==> config.mk <==
export PLATFORM = ihp-sg13g2
export DESIGN_NAME = thor2022_reb_ctrl_flat
export DESIGN_NICKNAME = d
export VERILOG_FILES = /design/src/rtl/thor2022_reb_ctrl_if.sv /design/src/rtl/thor2022_reb_ctrl.sv /design/src/flat_wrapper.sv
export SDC_FILE = /design/constraint.sdc
export NUM_CORES = 1
export LEC_CHECK = 0
export ABC_AREA = 1
export ABC_CLOCK_PERIOD_IN_PS = 1800
export BUFFER_PORTS_ARGS = -buffer_cell sg13g2_buf_2
export CAP_MARGIN = 20
export CORE_ASPECT_RATIO = 2
export CORE_MARGIN = 17
export CORE_UTILIZATION = 55
export CTS_BUF_LIST = sg13g2_buf_8
export DETAILED_ROUTE_END_ITERATION = 10
export PLACE_DENSITY = 0.88
export RECOVER_POWER = 50
export SLEW_MARGIN = 20
export SYNTH_ARGS = -nofsm -noshare
export SYNTH_HDL_FRONTEND = slang
export SYNTH_SLANG_ARGS = --single-unit
==> constraint.sdc <==
create_clock -name clk -period 1.8 [get_ports clk]
set_input_delay 0.45 -clock clk [delete_from_list [all_inputs] [get_ports clk]]
set_output_delay 0.45 -clock clk [all_outputs]
set_load 0.03 [all_outputs]
==> src/rtl/thor2022_reb_ctrl_if.sv <==
// Decode/execute/commit bundle for the REB allocate/commit controller.
// The master side (decode/execute) drives requests and completions; the
// slave side (the controller) returns slot offers, commit info and count.
interface thor2022_reb_ctrl_if #(
  parameter int RBITS = 3
);
  logic             alloc0_req;
  logic             alloc0_rfwr;
  logic [5:0]       alloc0_Rt;
  logic             alloc1_req;
  logic             alloc1_rfwr;
  logic [5:0]       alloc1_Rt;
  logic             done_v;
  logic [RBITS-1:0] done_id;
  logic             done_exc;
  logic             branchmiss;
  logic [RBITS-1:0] missid;
  logic [RBITS-1:0] dec0;
  logic [RBITS-1:0] dec1;
  logic [RBITS-1:0] head0;
  logic             commit0_v;
  logic [5:0]       commit0_id;
  logic             commit0_wr;
  logic [5:0]       commit0_tgt;
  logic             commit1_v;
  logic             commit1_wr;
  logic [5:0]       commit1_tgt;
  logic             exc_v;
  logic [RBITS-1:0] count;

  modport master (
    output alloc0_req, alloc0_rfwr, alloc0_Rt,
    output alloc1_req, alloc1_rfwr, alloc1_Rt,
    output done_v, done_id, done_exc, branchmiss, missid,
    input  dec0, dec1, head0,
    input  commit0_v, commit0_id, commit0_wr, commit0_tgt,
    input  commit1_v, commit1_wr, commit1_tgt,
    input  exc_v, count
  );

  modport slave (
    input  alloc0_req, alloc0_rfwr, alloc0_Rt,
    input  alloc1_req, alloc1_rfwr, alloc1_Rt,
    input  done_v, done_id, done_exc, branchmiss, missid,
    output dec0, dec1, head0,
    output commit0_v, commit0_id, commit0_wr, commit0_tgt,
    output commit1_v, commit1_wr, commit1_tgt,
    output exc_v, count
  );
endinterface

==> src/rtl/thor2022_reb_ctrl.sv <==
// Reorder-buffer allocate/commit controller.
// Hands out up to two ring slots per cycle, tracks FREE->DECODED->DONE per
// entry, retires in order from the head, rolls the tail back on a branch
// mispredict and flushes everything when a retiring entry carries an
// exception. The ring holds REB_ENTRIES-1 usable slots; the last index is
// the "no entry" code and is never stored.
// Optional feature macro: THOR_DUAL_COMMIT_EN (second retire per cycle).
module thor2022_reb_ctrl #(
  parameter int REB_ENTRIES = 8,
  parameter int RBITS       = $clog2(REB_ENTRIES)
) (
  input logic                clk,
  input logic                rst,
  thor2022_reb_ctrl_if.slave bus
);

  typedef enum logic [1:0] {
    ST_FREE    = 2'd0,
    ST_DECODED = 2'd1,
    ST_DONE    = 2'd2
  } ent_st_e;

  localparam logic [RBITS-1:0] NONE_IDX = RBITS'(REB_ENTRIES - 1);
  localparam logic [RBITS-1:0] LAST_IDX = RBITS'(REB_ENTRIES - 2);
  localparam logic [RBITS:0]   SLOTS    = (RBITS+1)'(REB_ENTRIES - 1);
  localparam logic [RBITS:0]   ONE_W    = (RBITS+1)'(1);

  // Next index in ring order; the reserved index is skipped.
  function automatic logic [RBITS-1:0] ring_inc(input logic [RBITS-1:0] idx);
    logic [RBITS-1:0] r;
    if (idx == LAST_IDX) r = {RBITS{1'b0}};
    else                 r = idx + RBITS'(1);
    return r;
  endfunction

  // Distance from from_idx forward to to_idx, modulo the usable slot count.
  function automatic logic [RBITS-1:0] ring_dist(input logic [RBITS-1:0] from_idx,
                                                 input logic [RBITS-1:0] to_idx);
    logic [RBITS:0] d;
    if (to_idx >= from_idx) d = {1'b0, to_idx} - {1'b0, from_idx};
    else                    d = {1'b0, to_idx} + SLOTS - {1'b0, from_idx};
    return d[RBITS-1:0];
  endfunction

  ent_st_e          st_q   [REB_ENTRIES];
  ent_st_e          st_d   [REB_ENTRIES];
  logic             rfwr_q [REB_ENTRIES];
  logic             rfwr_d [REB_ENTRIES];
  logic [5:0]       rt_q   [REB_ENTRIES];
  logic [5:0]       rt_d   [REB_ENTRIES];
  logic             exc_q  [REB_ENTRIES];
  logic             exc_d  [REB_ENTRIES];
  logic [RBITS-1:0] head_q, head_d;
  logic [RBITS-1:0] tail_q, tail_d;
  logic [RBITS-1:0] count_q, count_d;

  logic             commit0_v_s;
  logic             commit1_v_s;
  logic             exc_flush_s;
  logic             alloc0_ok_s;
  logic             alloc1_ok_s;
  logic [RBITS:0]   n_alloc_s;
  logic [RBITS:0]   n_commit_s;
  logic [RBITS-1:0] miss_dist_s;

  // ---------------- output decode of registered state ----------------
  assign commit0_v_s     = (st_q[head_q] == ST_DONE);
  assign exc_flush_s     = commit0_v_s & exc_q[head_q];

  assign bus.dec0        = (count_q <= RBITS'(REB_ENTRIES - 2)) ? tail_q : NONE_IDX;
  assign bus.dec1        = (count_q <= RBITS'(REB_ENTRIES - 3)) ? ring_inc(tail_q) : NONE_IDX;
  assign bus.head0       = head_q;
  assign bus.count       = count_q;
  assign bus.commit0_v   = commit0_v_s;
  assign bus.commit0_id  = commit0_v_s ? 6'(head_q) : 6'd0;
  assign bus.commit0_wr  = commit0_v_s & rfwr_q[head_q] & ~exc_q[head_q];
  assign bus.commit0_tgt = commit0_v_s ? rt_q[head_q] : 6'd0;
  assign bus.exc_v       = exc_flush_s;

`ifdef THOR_DUAL_COMMIT_EN
  logic [RBITS-1:0] head1_s;
  assign head1_s         = ring_inc(head_q);
  assign commit1_v_s     = commit0_v_s & ~exc_q[head_q] &
                           (st_q[head1_s] == ST_DONE) & ~exc_q[head1_s];
  assign bus.commit1_v   = commit1_v_s;
  assign bus.commit1_wr  = commit1_v_s & rfwr_q[head1_s];
  assign bus.commit1_tgt = commit1_v_s ? rt_q[head1_s] : 6'd0;
`else
  assign commit1_v_s     = 1'b0;
  assign bus.commit1_v   = 1'b0;
  assign bus.commit1_wr  = 1'b0;
  assign bus.commit1_tgt = 6'd0;
`endif

  // Grants: flushes of either kind drop this cycle's allocations.
  assign alloc0_ok_s = bus.alloc0_req & (bus.dec0 != NONE_IDX) &
                       ~exc_flush_s & ~bus.branchmiss;
  assign alloc1_ok_s = alloc0_ok_s & bus.alloc1_req & (bus.dec1 != NONE_IDX);
  assign n_alloc_s   = {{RBITS{1'b0}}, alloc0_ok_s} + {{RBITS{1'b0}}, alloc1_ok_s};
  assign n_commit_s  = {{RBITS{1'b0}}, commit0_v_s} + {{RBITS{1'b0}}, commit1_v_s};
  assign miss_dist_s = ring_dist(head_q, bus.missid);

  // Next-state for entries and ring pointers: exception > branchmiss > allocation.
  always_comb begin
    for (int i = 0; i < REB_ENTRIES; i++) begin
      st_d[i]   = st_q[i];
      rfwr_d[i] = rfwr_q[i];
      rt_d[i]   = rt_q[i];
      exc_d[i]  = exc_q[i];
    end
    head_d  = head_q;
    tail_d  = tail_q;
    count_d = count_q;

    if (exc_flush_s) begin
      for (int i = 0; i < REB_ENTRIES; i++) begin
        st_d[i] = ST_FREE;
      end
      head_d  = ring_inc(head_q);
      tail_d  = ring_inc(head_q);
      count_d = {RBITS{1'b0}};
    end else begin
      // Completion; an entry being flushed by a same-edge mispredict stays put.
      if (bus.done_v && (bus.done_id != NONE_IDX) && (st_q[bus.done_id] == ST_DECODED) &&
          !(bus.branchmiss && (ring_dist(head_q, bus.done_id) > miss_dist_s))) begin
        st_d[bus.done_id]  = ST_DONE;
        exc_d[bus.done_id] = bus.done_exc;
      end else begin
        st_d[bus.done_id]  = st_d[bus.done_id];
      end

      // In-order retire from the head.
      if (commit1_v_s) begin
        st_d[head_q]           = ST_FREE;
        st_d[ring_inc(head_q)] = ST_FREE;
        head_d                 = ring_inc(ring_inc(head_q));
      end else if (commit0_v_s) begin
        st_d[head_q] = ST_FREE;
        head_d       = ring_inc(head_q);
      end else begin
        head_d = head_q;
      end

      if (bus.branchmiss) begin
        // Everything younger than the mispredicted branch is discarded.
        for (int i = 0; i < REB_ENTRIES - 1; i++) begin
          if (ring_dist(head_q, RBITS'(i)) > miss_dist_s) st_d[i] = ST_FREE;
          else                                            st_d[i] = st_d[i];
        end
        tail_d  = ring_inc(bus.missid);
        count_d = RBITS'({1'b0, miss_dist_s} + ONE_W - n_commit_s);
      end else begin
        if (alloc0_ok_s) begin
          st_d[tail_q]   = ST_DECODED;
          rfwr_d[tail_q] = bus.alloc0_rfwr;
          rt_d[tail_q]   = bus.alloc0_Rt;
          exc_d[tail_q]  = 1'b0;
        end else begin
          st_d[tail_q]   = st_d[tail_q];
        end
        if (alloc1_ok_s) begin
          st_d[ring_inc(tail_q)]   = ST_DECODED;
          rfwr_d[ring_inc(tail_q)] = bus.alloc1_rfwr;
          rt_d[ring_inc(tail_q)]   = bus.alloc1_Rt;
          exc_d[ring_inc(tail_q)]  = 1'b0;
          tail_d                   = ring_inc(ring_inc(tail_q));
        end else if (alloc0_ok_s) begin
          tail_d = ring_inc(tail_q);
        end else begin
          tail_d = tail_q;
        end
        count_d = RBITS'({1'b0, count_q} + n_alloc_s - n_commit_s);
      end
    end
  end

  // State registers with synchronous reset.
  always_ff @(posedge clk) begin
    if (rst) begin
      for (int i = 0; i < REB_ENTRIES; i++) begin
        st_q[i]   <= ST_FREE;
        rfwr_q[i] <= 1'b0;
        rt_q[i]   <= 6'd0;
        exc_q[i]  <= 1'b0;
      end
      head_q  <= {RBITS{1'b0}};
      tail_q  <= {RBITS{1'b0}};
      count_q <= {RBITS{1'b0}};
    end else begin
      for (int i = 0; i < REB_ENTRIES; i++) begin
        st_q[i]   <= st_d[i];
        rfwr_q[i] <= rfwr_d[i];
        rt_q[i]   <= rt_d[i];
        exc_q[i]  <= exc_d[i];
      end
      head_q  <= head_d;
      tail_q  <= tail_d;
      count_q <= count_d;
    end
  end

endmodule
==> src/flat_wrapper.sv <==
// flat-port wrapper written by rule: the top's interface ports become plain ports
module thor2022_reb_ctrl_flat 
#(
  parameter int REB_ENTRIES = 8,
  parameter int RBITS       = $clog2(REB_ENTRIES)
)
  (clk, rst, bus_alloc0_req, bus_alloc0_rfwr, bus_alloc0_Rt, bus_alloc1_req, bus_alloc1_rfwr, bus_alloc1_Rt, bus_done_v, bus_done_id, bus_done_exc, bus_branchmiss, bus_missid, bus_dec0, bus_dec1, bus_head0, bus_commit0_v, bus_commit0_id, bus_commit0_wr, bus_commit0_tgt, bus_commit1_v, bus_commit1_wr, bus_commit1_tgt, bus_exc_v, bus_count);
  thor2022_reb_ctrl_if #(.RBITS(RBITS)) bus_i ();
  input logic clk;
  input logic rst;
  input wire logic [$bits(bus_i.alloc0_req)-1:0] bus_alloc0_req;
  input wire logic [$bits(bus_i.alloc0_rfwr)-1:0] bus_alloc0_rfwr;
  input wire logic [$bits(bus_i.alloc0_Rt)-1:0] bus_alloc0_Rt;
  input wire logic [$bits(bus_i.alloc1_req)-1:0] bus_alloc1_req;
  input wire logic [$bits(bus_i.alloc1_rfwr)-1:0] bus_alloc1_rfwr;
  input wire logic [$bits(bus_i.alloc1_Rt)-1:0] bus_alloc1_Rt;
  input wire logic [$bits(bus_i.done_v)-1:0] bus_done_v;
  input wire logic [$bits(bus_i.done_id)-1:0] bus_done_id;
  input wire logic [$bits(bus_i.done_exc)-1:0] bus_done_exc;
  input wire logic [$bits(bus_i.branchmiss)-1:0] bus_branchmiss;
  input wire logic [$bits(bus_i.missid)-1:0] bus_missid;
  output wire logic [$bits(bus_i.dec0)-1:0] bus_dec0;
  output wire logic [$bits(bus_i.dec1)-1:0] bus_dec1;
  output wire logic [$bits(bus_i.head0)-1:0] bus_head0;
  output wire logic [$bits(bus_i.commit0_v)-1:0] bus_commit0_v;
  output wire logic [$bits(bus_i.commit0_id)-1:0] bus_commit0_id;
  output wire logic [$bits(bus_i.commit0_wr)-1:0] bus_commit0_wr;
  output wire logic [$bits(bus_i.commit0_tgt)-1:0] bus_commit0_tgt;
  output wire logic [$bits(bus_i.commit1_v)-1:0] bus_commit1_v;
  output wire logic [$bits(bus_i.commit1_wr)-1:0] bus_commit1_wr;
  output wire logic [$bits(bus_i.commit1_tgt)-1:0] bus_commit1_tgt;
  output wire logic [$bits(bus_i.exc_v)-1:0] bus_exc_v;
  output wire logic [$bits(bus_i.count)-1:0] bus_count;
  assign bus_i.alloc0_req = bus_alloc0_req;
  assign bus_i.alloc0_rfwr = bus_alloc0_rfwr;
  assign bus_i.alloc0_Rt = bus_alloc0_Rt;
  assign bus_i.alloc1_req = bus_alloc1_req;
  assign bus_i.alloc1_rfwr = bus_alloc1_rfwr;
  assign bus_i.alloc1_Rt = bus_alloc1_Rt;
  assign bus_i.done_v = bus_done_v;
  assign bus_i.done_id = bus_done_id;
  assign bus_i.done_exc = bus_done_exc;
  assign bus_i.branchmiss = bus_branchmiss;
  assign bus_i.missid = bus_missid;
  assign bus_dec0 = bus_i.dec0;
  assign bus_dec1 = bus_i.dec1;
  assign bus_head0 = bus_i.head0;
  assign bus_commit0_v = bus_i.commit0_v;
  assign bus_commit0_id = bus_i.commit0_id;
  assign bus_commit0_wr = bus_i.commit0_wr;
  assign bus_commit0_tgt = bus_i.commit0_tgt;
  assign bus_commit1_v = bus_i.commit1_v;
  assign bus_commit1_wr = bus_i.commit1_wr;
  assign bus_commit1_tgt = bus_i.commit1_tgt;
  assign bus_exc_v = bus_i.exc_v;
  assign bus_count = bus_i.count;
  thor2022_reb_ctrl #(.REB_ENTRIES(REB_ENTRIES), .RBITS(RBITS)) u_core (.clk(clk), .rst(rst), .bus(bus_i));
endmodule
* Yosys cells after proc, flatten, opt, wreduce, memory -nomap -nowiden
Memories as Yosys holds them, arrays and structs flattened. A register that Yosys moved wholly into a read port is not among the register bits.
Index checks and enable logic that the tools add are counted.
** Storage, ports and cells
- Memories :: 4
- Input bits :: 27
- Word-level logic and storage cells :: 300
- Flip-flop bits (word level) :: 9
- Memory bits (writable) :: 80
- Output and inout bits :: 35
** Cells by class
- Equal/unequal tests :: 9
- Mux-type cells :: 154
- Reduce and logical (&&, ||, !) cells :: 12
- Add/subtract/negate cells :: 29
- Bitwise gates (word level) :: 62
- Magnitude comparators :: 27
** Memory list
- u_core.rt_q :: words 8, bits a word 6, read ports 9, clocked after Yosys merged registers in 1, write ports 8, line thor2022_reb_ctrl.sv:49 : logic [5:0] rt_q [REB_ENTRIES];
- u_core.st_q :: words 8, bits a word 2, read ports 10, clocked after Yosys merged registers in 1, write ports 8, line thor2022_reb_ctrl.sv:45 : ent_st_e st_q [REB_ENTRIES];
- u_core.exc_q :: words 8, bits a word 1, read ports 9, clocked after Yosys merged registers in 1, write ports 8, line thor2022_reb_ctrl.sv:51 : logic exc_q [REB_ENTRIES];
- u_core.rfwr_q :: words 8, bits a word 1, read ports 9, clocked after Yosys merged registers in 1, write ports 8, line thor2022_reb_ctrl.sv:47 : logic rfwr_q [REB_ENTRIES];
** Operators by type and width (number)
- 2-to-1 mux 48 bit :: 6
- 2-to-1 mux 3 bit :: 49
- 2-to-1 mux 16 bit :: 9
- 2-to-1 mux 8 bit :: 14
- bitwise mux 48 bit :: 2
- 2-to-1 mux 6 bit :: 11
- 2-to-1 mux 2 bit :: 24
- AND 8 bit :: 5
- NOT 8 bit :: 5
- demux 6 bit (select 3 bit) :: 2
- bitwise mux 16 bit :: 2
- bitwise OR 1 bit :: 32
- bitwise mux 8 bit :: 3
- demux 2 bit (select 3 bit) :: 4
- greater-than comparator 3 bit :: 8
- bitwise OR 8 bit :: 3
- 2-to-1 mux 1 bit :: 22
- subtractor 3 bit (first input constant) :: 6
- AND 16 bit :: 1
- >= comparator 4 bit (second input constant) :: 4
- < comparator 4 x 1 -> 1 bit (second input constant) :: 4
- NOT 16 bit :: 1
- NOT 3 -> 4 bit :: 4
- adder 3 x 1 -> 3 bit (second input constant) :: 5
- other kinds (26) :: 67

* Logic depth before layout (Yosys ltp)
Gate-level depths: netlist of run 1.
- Word-level depth :: 25
- Gate-level depth with buffers :: 20
- Mapped depth without buffers :: 19

* Least setup slack after synthesis of run 1
Ideal clock, no wire load.
- Path type :: input to register
- From :: input port bus_done_id[1]
- To :: memory u_core.exc_q[2]
- Setup time :: 0.118 ns
- Stages on the path :: 16
- Path slack :: 0.005 ns
- Arrival time :: 1.677 ns
- Cell sequence :: buf_1 > nand2_1 > a21oi_1 > inv_1 > a21oi_1 > a21oi_1 > xor2_1 > o21ai_1 > nand2_1 > nand2_2 > nand2_1 > nor2b_1 > inv_1 > nand2_1 > nand3_1 > nand2_1
** RTL lines
- from (decl) :: line flat_wrapper.sv:18 : input wire logic [$bits(bus_i.done_id)-1:0] bus_done_id;
- to (decl) :: line thor2022_reb_ctrl.sv:51

==> results.sh, run 1 <==
export IMPL_synth_cells=863
export IMPL_antenna_left=0
export IMPL_routed_wirelength_mm=28.7
export IMPL_timing_final_max_slew_violations=0
export IMPL_worst_slack_ps=21.5
export IMPL_die_h_um=231
export IMPL_power_density_mw_per_mm2=469
export IMPL_grt_antenna_before_repair=0
export IMPL_routed_wire_length_on_metal3_mm=9.13
export IMPL_critical_path_data_required_time_ps=1910
export IMPL_io_pin_count=62
export IMPL_initial_utilization=0.567
export IMPL_synth_seq_cells=84
export IMPL_numCtsBuffers=17
export IMPL_vias_in_the_first_global_route=6156
export IMPL_cts_hold_buffers_added=0
export IMPL_synth_top_area_cell="dfrbpq_1"
export IMPL_worst_path_max_delay_cell="dfrbpq_2"
export IMPL_post_synth_num_cell_types=33
export IMPL_syn_to_final_growth_pct=25.1
export IMPL_clock_skew_ps=4.94
export IMPL_crit_path_cell_trace="nand2_2 -> inv_2 -> nand2_1 -> nor2b_1 -> nand2_1 -> nand2_2 -> nand2_2 -> nand3_1 -> nor2b_2 -> nand2_2 -> buf_8 -> inv_8 -> nand2_2 -> inv_2 -> nor2_2 -> buf_1 -> a221oi_1 -> nor2_1"
export IMPL_cp_peak_stage_delay_ps=250
export IMPL_cts_max_level=4
export IMPL_drv_fanout=1
export IMPL_clock_tree_root_cell="buf_8"
export IMPL_gr_total_overflow=0
export IMPL_whs_ps=276
export IMPL_final_net_count=1152
export IMPL_design_area_mm2=0.0134
export IMPL_metal4WireLength_mm=5.13
export IMPL_failing_checks="max-fanout violations"
export IMPL_cts_num_sinks=84
export IMPL_well_tap_count=0
export IMPL_routedLengthmetal2_mm=14.3
export IMPL_static_leakage_power_uw=0.406
export IMPL_initial_drt_markers=822
export IMPL_setup_violations=0
export IMPL_synth_seq_area_share=0.385
export IMPL_row_count=51
export IMPL_antenna_diode_count=0
export IMPL_routed_via_count=7181
export IMPL_irDropWorstVdd_v=0.00730
export IMPL_finalHoldViolCount=0
export IMPL_fillcell_total=971
export IMPL_placed_cells_incl_taps=1085
export IMPL_slew_headroom=0.900
export IMPL_drv_max_cap_violation_count=0
export IMPL_synth_comb_area_leader="simple AND/OR/NAND/NOR gates"
export IMPL_dr_pass1_iters=5
export IMPL_most_common_cell_type_on_the_critical_path="nand2_2"
export IMPL_finalWorstPathRequiredPeriod_ps=1780
export IMPL_critPathArrivalTime_ps=1890
export IMPL_grt_pass1_wl_mm=41.8
export IMPL_drive_gt1_frac=0.157
export IMPL_place_detailed_hpwl_mm=22.0
export IMPL_area_fraction_in_and_or_nand_and_nor_cells_after_synthesis=0.325
export IMPL_avgSynthCellArea_um2=12.4
export IMPL_startpoint_to_endpoint_class_of_the_critical_path="reg2reg"
export IMPL_rsz0062_at_grt="true"
export IMPL_pin_count_of_the_biggest_net_entering_global_routing=17
export IMPL_finalSetupTns_ps=0
export IMPL_maxClockFrequency_mhz=562
export IMPL_detailedPlace_worstSlack_ps=-192
export IMPL_holdCritPathClass="reg2reg"
export IMPL_drt_vias_per_instance=6.33
export IMPL_die_w_um=133
export IMPL_worst_pin_slew_ps=252
export IMPL_post_route_drc_count=0
export IMPL_cts_tree="done"
export IMPL_worst_skew_pair_late_latency_ps=230
export IMPL_post_synth_xor_area_fraction=0.0122
export IMPL_grtUsageTotal=0.123
export IMPL_syn_cell_area_mm2=0.0107
export IMPL_worst_path_maximum_fanout=8
export IMPL_setup_worst_path_end_class="register"
export IMPL_status="finished, violations left"
export IMPL_regArea_mm2=0.00412
export IMPL_compound_gate_portion_of_the_synthesized_area=0.184
export IMPL_synthDominantCellAreaShare=0.385
export IMPL_io_buffer_count=50
export IMPL_routedWlPerCell_um=25.3
export IMPL_crit_path_launch_type="register"
export IMPL_core_mm2=0.0189
export IMPL_placement_cell_area_mm2=0.0124
export IMPL_gpl_final_weighted_congestion=0.555
export IMPL_post_route_period_util=0.988
export IMPL_post_synth_mux_area_share=0.00339
export IMPL_deepest_clock_path_buffer_count=2
export IMPL_synth_area_leaders="dfrbpq_1 (38%), nor2_1 (9.8%), nand2_1 (9.6%), a21oi_1 (8.2%), a221oi_1 (4.5%)"
export IMPL_fp_dieArea_mm2=0.0307
export IMPL_clock_pin_slew_on_the_worst_setup_and_hold_paths_ps=30
export IMPL_synth_warning_count=1
export IMPL_final_instance_count_excl_fill=1135
export IMPL_area_used_by_multi_input_combinational_logic_mm2=0.00576
==> synth_stat cells, drive strengths merged <==
cell,instances
o21ai,50
nand2b,30
a21o,3
nand4,3
buf,46
a22oi,11
nand3,42
nand2,152
and2,1
nor2,153
tiehi,1
xnor2,6
xor2,3
a21oi,97
dfrbpq,84
nor4,1
inv,93
mux2,2
and3,1
nor2b,26
nand3b,3
a221oi,33
nor3,21
tielo,1
==> where the power goes <==
part | internal [uW] | switching [uW]
combinational | 801 | 1430
clock | 708 | 532
sequential | 2700 | 109
total | 4210 | 2070
==> critical path, delay by kind of cell (launching register included) <==
kind / cells / cell delay (ps)
and+or+nand+nor: 12 / 950
AOI/OAI and AO/OA: 1 / 130
DFF: 1 / 250
buffers and inverters: 5 / 320
==> cell usage in the layout (no fill, tap or decap) <==
cell / n
a21o_1: 3
a21oi_1: 90
a21oi_2: 7
a221oi_1: 33
a22oi_1: 11
and2_1: 1
and3_1: 1
buf_1: 111
buf_2: 66
buf_4: 9
buf_8: 27
dfrbpq_1: 80
dfrbpq_2: 4
inv_1: 87
inv_2: 13
inv_4: 3
inv_8: 2
mux2_1: 2
nand2_1: 133
nand2_2: 19
nand2b_1: 30
nand3_1: 42
nand3b_1: 3
nand4_1: 3
nor2_1: 135
nor2_2: 18
nor2b_1: 20
nor2b_2: 6
nor3_1: 18
nor3_2: 3
nor4_2: 1
o21ai_1: 50
tiehi: 84
tielo: 11
xnor2_1: 6
xor2_1: 3
==> routing by layer <==
metal / track usage / share of wire / vias up
Metal1: - / - / 3346
Metal2: 0.359 / 0.50 / 3168
Metal3: 0.136 / 0.32 / 649
Metal4: 0.0278 / 0.18 / 18
Metal5: 0 / 0.0055 / -
==> per-stage QoR <==
| stage | power, uW | utilization |
|---|---|---|
| floorplan | 4110 | - |
| finish | 6280 | 0.709 |
| global placement | 4740 | 0.656 |
| detailed placement | 4770 | 0.656 |
| CTS | 6060 | 0.685 |
| global route | 6550 | 0.709 |
==> logic make-up (layout without fill, tap and decap cells) <==
group,after synthesis,in the layout
AO/OA/AOI/OAI,194,194
XOR/XNOR,9,9
multiplexers,2,2
flip-flops,84,84
buffers and inverters,139,318
other,2,95
AND/OR/NAND/NOR,433,433
==> what timing repair did <==
item / CTS / global route
setup buffers: 0 / 23
pin swaps: 1 / 22
resized for setup: 22 / 66
setup endpoints to repair: 36 / 62
==> final timing paths <==
check | startpoint | endpoint | slack, ps | depth (start not counted)
setup / recovery | register | u_core.rt_q[6][2] | 20 | 18
hold reg to reg | u_core.st_q[7][1] | u_core.st_q[7][1] | 280 | 2
setup reg to reg | register | u_core.rt_q[6][2] | 20 | 18
hold / removal | u_core.st_q[7][1] | u_core.st_q[7][1] | 280 | 2
==> layout make-up <==
class / count / share of cell area
Clock buffer: 17 / 0.0300
Clock inverter: 12 / 0.00488
Inverter: 93 / 0.0427
Multi-Input combinational cell: 638 / 0.431
Sequential cell: 84 / 0.308
Tie cell: 95 / 0.0515
Timing Repair Buffer: 196 / 0.132
==> registers in the layout (all words and copies together), names as in the netlist, named ones only <==
signal and flops:
u_core.rt_q 42, u_core.st_q 16, u_core.exc_q 7, u_core.rfwr_q 7, u_core.bus.count 3, u_core.bus.head0 3, u_core.tail_q 3
No activity file was read; power rests on OpenSTA's default activity.
==> inputs of run 2 (changes only) <==
CORE_MARGIN = unset   (was 17)
==> run 2 against run 1 <==
  * Largest power group unchanged
  * Maximum frequency down 5.7%
  * Critical path type unchanged
  * Clock power about the same
  * Combinational power up 7%
  * Register-to-register slack worse by 110 ps
  * Wire length up 6.5%
  * Non-clock buffer count up 27
  * The flow finishes with violations (max-fanout violations, negative setup slack)
  * Critical path depth down 3
==> results.sh, run 2 (synthesis results as in run 1) <==
export IMPL_crit_path_cell_trace="buf_8 -> nand2_2 -> inv_2 -> nand2_2 -> nor2b_2 -> nand2_2 -> nand2_2 -> nand2_2 -> nand3_1 -> buf_2 -> buf_1 -> nor3_2 -> nor2_2 -> a221oi_1 -> nor2_1"
export IMPL_die_w_um=134
export IMPL_setup_worst_path_end_class="register"
export IMPL_slew_headroom=0.873
export IMPL_clock_skew_ps=4.60
export IMPL_routedWlPerCell_um=26.3
export IMPL_core_mm2=0.0189
export IMPL_antenna_left=0
export IMPL_grtUsagemetal2=0.343
export IMPL_critical_path_data_required_time_ps=1920
export IMPL_gpl_final_weighted_congestion=0.566
export IMPL_drv_fanout=1
export IMPL_gr_usage_metal3=0.131
export IMPL_mostFrequentLayoutCell="buf_1"
export IMPL_grt_pass1_wl_mm=41.3
export IMPL_worst_path_maximum_fanout=8
export IMPL_deepest_clock_path_buffer_count=2
export IMPL_grtUsageTotal=0.120
export IMPL_cp_peak_stage_delay_ps=260
export IMPL_post_route_drc_count=0
export IMPL_fin_util=0.744
export IMPL_drive_gt1_frac=0.208
export IMPL_numCtsBuffers=17
export IMPL_clock_tree_root_cell="buf_8"
export IMPL_finalSetupTns_ps=-1460
export IMPL_initial_drt_markers=730
export IMPL_worst_skew_pair_late_latency_ps=230
export IMPL_cts_tree="done"
export IMPL_final_net_count=1179
export IMPL_grt_use_metal4=0.0332
export IMPL_cts_num_sinks=84
export IMPL_worst_pin_slew_ps=318
export IMPL_die_h_um=232
export IMPL_failing_checks="max-fanout violations, negative setup slack"
export IMPL_most_common_cell_type_on_the_critical_path="nand2_2"
export IMPL_finalWorstPathRequiredPeriod_ps=1890
export IMPL_max_flop_register="u_core.rt_q"
export IMPL_initial_utilization=0.567
export IMPL_static_leakage_power_uw=0.392
export IMPL_routed_via_count=7417
export IMPL_drt_vias_per_instance=6.38
export IMPL_placed_cells_incl_taps=1100
export IMPL_syn_to_final_growth_pct=31.3
export IMPL_min_from="u_core.st_q[7][1]"
export IMPL_routed_wire_length_on_metal3_mm=9.45
export IMPL_dr_pass1_iters=5
export IMPL_well_tap_count=0
export IMPL_pin_count_of_the_biggest_net_entering_global_routing=17
export IMPL_final_cell_mix="buf_1 (133), nor2_1 (116), nand2_1 (112), inv_1 (84), tiehi (84)"
export IMPL_gr_total_overflow=0
export IMPL_io_pin_count=62
export IMPL_grt_antenna_before_repair=0
export IMPL_worst_path_max_delay_cell="dfrbpq_2"
export IMPL_rsz0062_at_grt="true"
export IMPL_cts_max_level=4
export IMPL_largest_register_ff_count=42
export IMPL_status="finished, violations left"
export IMPL_setup_violations=57
export IMPL_fp_dieArea_mm2=0.0310
export IMPL_crit_path_launch_type="register"
export IMPL_timing_final_max_slew_violations=0
export IMPL_routed_wirelength_mm=30.6
export IMPL_row_count=51
export IMPL_largestRegisters="u_core.rt_q (42), u_core.st_q (16)"
export IMPL_critPathArrivalTime_ps=2000
export IMPL_metal4WireLength_mm=6.00
export IMPL_irDropWorstVdd_v=0.00503
export IMPL_routedLengthmetal2_mm=15.1
export IMPL_power_density_mw_per_mm2=459
export IMPL_worst_slack_ps=-86.7
export IMPL_holdCritPathClass="reg2reg"
export IMPL_whs_ps=281
export IMPL_place_detailed_hpwl_mm=22.1
export IMPL_clock_pin_slew_on_the_worst_setup_and_hold_paths_ps=40
export IMPL_vias_in_the_first_global_route=6134
export IMPL_post_route_period_util=1.05
export IMPL_antenna_diode_count=0
export IMPL_io_buffer_count=50
export IMPL_finalHoldViolCount=0
export IMPL_drv_max_cap_violation_count=0
export IMPL_maxClockFrequency_mhz=530
export IMPL_startpoint_to_endpoint_class_of_the_critical_path="reg2reg"
export IMPL_final_instance_count_excl_fill=1162
export IMPL_gr_max_usage_layer="Metal2"
## run 2: cell type report
type,count,area [um^2]
Clock buffer,17,401
Clock inverter,12,65.3
Fill cell,849,4830
Inverter,93,606
Multi-Input combinational cell,638,5990
Sequential cell,84,4120
Tie cell,95,689
Timing Repair Buffer,223,2170
## run 2: per-stage QoR
stage | cell area, um^2 | setup slack (ps) | total power, uW
2_1_floorplan | 11400 | 4.81 | 4110
3_5_place_dp | 12500 | -163 | 4800
6_report | 14000 | -86.7 | 6450
4_1_cts | 13100 | -6.35 | 6070
5_1_grt | 14000 | -183 | 6710
3_3_place_gp | 12500 | -116 | 4770
## run 2: metal layers
layer	vias to the layer above	share of wire
Metal2	3310	0.49
Metal3	694	0.31
Metal5	-	0.0011
Metal4	11	0.20
Metal1	3402	-
## run 2: path summary, 6_finish.rpt
kind | endpoint | slack, ps | cells after the start
max | u_core.rt_q[6][1] | -90 | 15
min | u_core.st_q[7][1] | 280 | 2
max reg2reg | u_core.rt_q[6][1] | -90 | 15
min reg2reg | u_core.st_q[7][1] | 280 | 2
## run 2: repair_timing
action	4_1_cts	5_1_grt
pin swaps	4	49
endpoints found under the setup margin	51	87
hold buffers	0	0
gates resized for setup	18	156
setup buffers	2	33
## run 2: worst max-delay path, delay by kind of cell, from the launching register on
kind | cells | cell delay, ps
flops | 1 | 260
simple gates | 10 | 910
compound gates | 1 | 210
buf+inv | 4 | 380
## run 2: report_power, final
part           total, uW  internal (uW)  switching (uW)
clock network       1250            708             545
registers           2810           2700             102
logic               2390            893            1500
==> inputs of run 3 (changes only) <==
ABC_CLOCK_PERIOD_IN_PS = 2120   (was 1800)
CORE_UTILIZATION = 61   (was 55)
PLACE_DENSITY = 0.93   (was 0.88)
clock period = 2.12 ns   (was 1.8 ns; I/O delays follow)
==> run 3 against run 2 <==
  * The run ends with max-fanout violations unresolved
  * Highest routed layer unchanged
  * Clock power is 17% lower
  * Total power decreased by 22%
  * Cell area is 12% lower
  * Global-route usage up 1.1 points
  * Core utilization shrank 2.5 points
  * Combinational power down 32%
  * Largest cell class unchanged
  * Wire length down 13%
  * Sequential power is 15% lower
  * Largest power group unchanged
  * Critical path depth down 4
==> results.sh, run 3 (synthesis results as in run 1) <==
export IMPL_numCtsBuffers=17
export IMPL_deepest_clock_path_buffer_count=2
export IMPL_status="finished, violations left"
export IMPL_critical_path_data_required_time_ps=1590
export IMPL_finalHoldViolCount=0
export IMPL_initial_utilization=0.620
export IMPL_finalSetupTns_ps=0
export IMPL_power_share_clock=0.206
export IMPL_cts_max_level=4
export IMPL_final_cell_mix="nor2_1 (145), nand2_1 (144), a21oi_1 (97), inv_1 (91), tiehi (84)"
export IMPL_report_power_total_uw=5050
export IMPL_worst_path_maximum_fanout=8
export IMPL_holdCritPathClass="reg2reg"
export IMPL_drive_gt1_frac=0.0884
export IMPL_seq_power_share=0.472
export IMPL_max_flop_register="u_core.rt_q"
export IMPL_static_leakage_power_uw=0.350
export IMPL_drt_vias_per_instance=6.23
export IMPL_core_mm2=0.0172
export IMPL_detailedPlace_worstSlack_ps=-15.9
export IMPL_crit_path_cell_trace="buf_1 -> nand2_2 -> inv_2 -> nand2_1 -> nor2b_1 -> nand2_1 -> nand2_2 -> inv_2 -> buf_2 -> nor2_1 -> buf_2"
export IMPL_fin_util=0.719
export IMPL_worst_path_max_delay_cell="dfrbpq_2"
export IMPL_grt_antenna_before_repair=0
export IMPL_combinationalPowerShare=0.322
export IMPL_post_route_period_util=0.954
export IMPL_post_route_drc_count=0
export IMPL_place_detailed_hpwl_mm=21.7
export IMPL_fp_dieArea_mm2=0.0286
export IMPL_routedLengthmetal2_mm=13.1
export IMPL_die_w_um=129
export IMPL_vias_in_the_first_global_route=6000
export IMPL_routedWlPerCell_um=25.0
export IMPL_final_net_count=1080
export IMPL_p_sw_frac=0.325
export IMPL_power_density_mw_per_mm2=407
export IMPL_startpoint_to_endpoint_class_of_the_critical_path="reg2out"
export IMPL_gr_total_overflow=0
export IMPL_drv_max_cap_violation_count=0
export IMPL_total_switching_power_uw=1640
export IMPL_cts_tree="done"
export IMPL_largestRegisters="u_core.rt_q (42), u_core.st_q (16)"
export IMPL_timing_final_max_slew_violations=0
export IMPL_syn_to_final_growth_pct=16.0
export IMPL_clock_tree_root_cell="buf_8"
export IMPL_mostFrequentLayoutCell="nor2_1"
export IMPL_worst_pin_slew_ps=272
export IMPL_antenna_left=0
export IMPL_well_tap_count=0
export IMPL_row_count=49
export IMPL_grt_pass1_wl_mm=40.8
export IMPL_worst_skew_pair_late_latency_ps=230
export IMPL_grtUsageTotal=0.132
export IMPL_maxClockFrequency_mhz=494
export IMPL_worst_slack_ps=96.8
export IMPL_finalWorstPathRequiredPeriod_ps=2020
export IMPL_int_pwr_uw=3400
export IMPL_cp_peak_stage_delay_ps=240
export IMPL_critPathArrivalTime_ps=1490
export IMPL_failing_checks="max-fanout violations"
export IMPL_gpl_final_weighted_congestion=0.521
export IMPL_antenna_diode_count=0
export IMPL_crit_path_launch_type="register"
export IMPL_setup_worst_path_end_class="output port"
export IMPL_initial_drt_markers=844
export IMPL_routed_wire_length_on_metal3_mm=8.60
export IMPL_cts_num_sinks=84
export IMPL_drv_fanout=1
export IMPL_dr_pass1_iters=5
export IMPL_setup_violations=0
export IMPL_pin_count_of_the_biggest_net_entering_global_routing=17
export IMPL_min_from="u_core.rt_q[5][5]"
export IMPL_routed_wirelength_mm=26.6
export IMPL_routed_via_count=6621
export IMPL_clock_skew_ps=7.68
export IMPL_cts_hold_buffers_added=0
export IMPL_die_h_um=222
export IMPL_metal4WireLength_mm=4.89
export IMPL_irDropWorstVdd_v=0.00523
export IMPL_io_buffer_count=50
export IMPL_io_pin_count=62
export IMPL_clock_pin_slew_on_the_worst_setup_and_hold_paths_ps=30
export IMPL_slew_headroom=0.891
export IMPL_largest_register_ff_count=42
## run 3: changes by cell type in the layout (fill, tap and decap cells not counted), moves of 22 or more
cell     delta
buf_1      -51
buf_8      -22
nand2_1    +32
nand2_2    -32
nor2_1     +29
nor2_2     -29
## run 3: worst paths after layout
kind / end / slack [ps] / cells past startpoint
max reg2reg: u_core.rt_q[2][0] / 160 / 17
min reg2reg: u_core.rt_q[5][5] / 300 / 2
max: bus_commit0_id[1] / 100 / 11
min: u_core.rt_q[5][5] / 300 / 2
## run 3: area by class of cell
class                      count  area, um^2
clock buffer                  17         401
clock inverter                12        65.3
fill                         894        4840
inverter                      93         553
multi-input combinational    638        5600
sequential                    84        4120
tie                           95         689
timing repair buffer         124         976
## run 3: timing repair
action | CTS | global route
endpoints found under the setup margin | 5 | 19
gates resized for setup | 4 | 6
pin swaps | 0 | 2
setup buffers | 0 | 3
## run 3: metal layers
layer | part of all wire | GRT usage | vias to the layer above
Metal1 | - | - | 3203
Metal3 | 0.32 | 0.145 | 489
Metal5 | 0.00060 | 0 | -
Metal4 | 0.18 | 0.0441 | 8
Metal2 | 0.49 | 0.365 | 2921
## run 3: power groups by stage
stage	Sequential, uW	Combinational [uW]	Clock, uW
finish	2380	1630	1040
global route	2390	1800	1110
CTS	2380	1600	1040
detailed placement	2400	1580	0
global placement	2400	1560	0
floorplan	2370	1120	0
## run 3: worst max-delay path, delay by kind of cell (launching register included)
family | cells | cell delay [ps]
and+or+nand+nor | 6 | 500
buffers and inverters | 5 | 520
DFF | 1 | 240
## run 3: stage by stage
step                std cells  area [um^2]  hold slack (ps)
global placement         1031        11900              266
global route             1063        12400              307
finish                   1063        12400              299
detailed placement       1031        11900              288
CTS                      1060        12400              296
floorplan                 956        11400              255
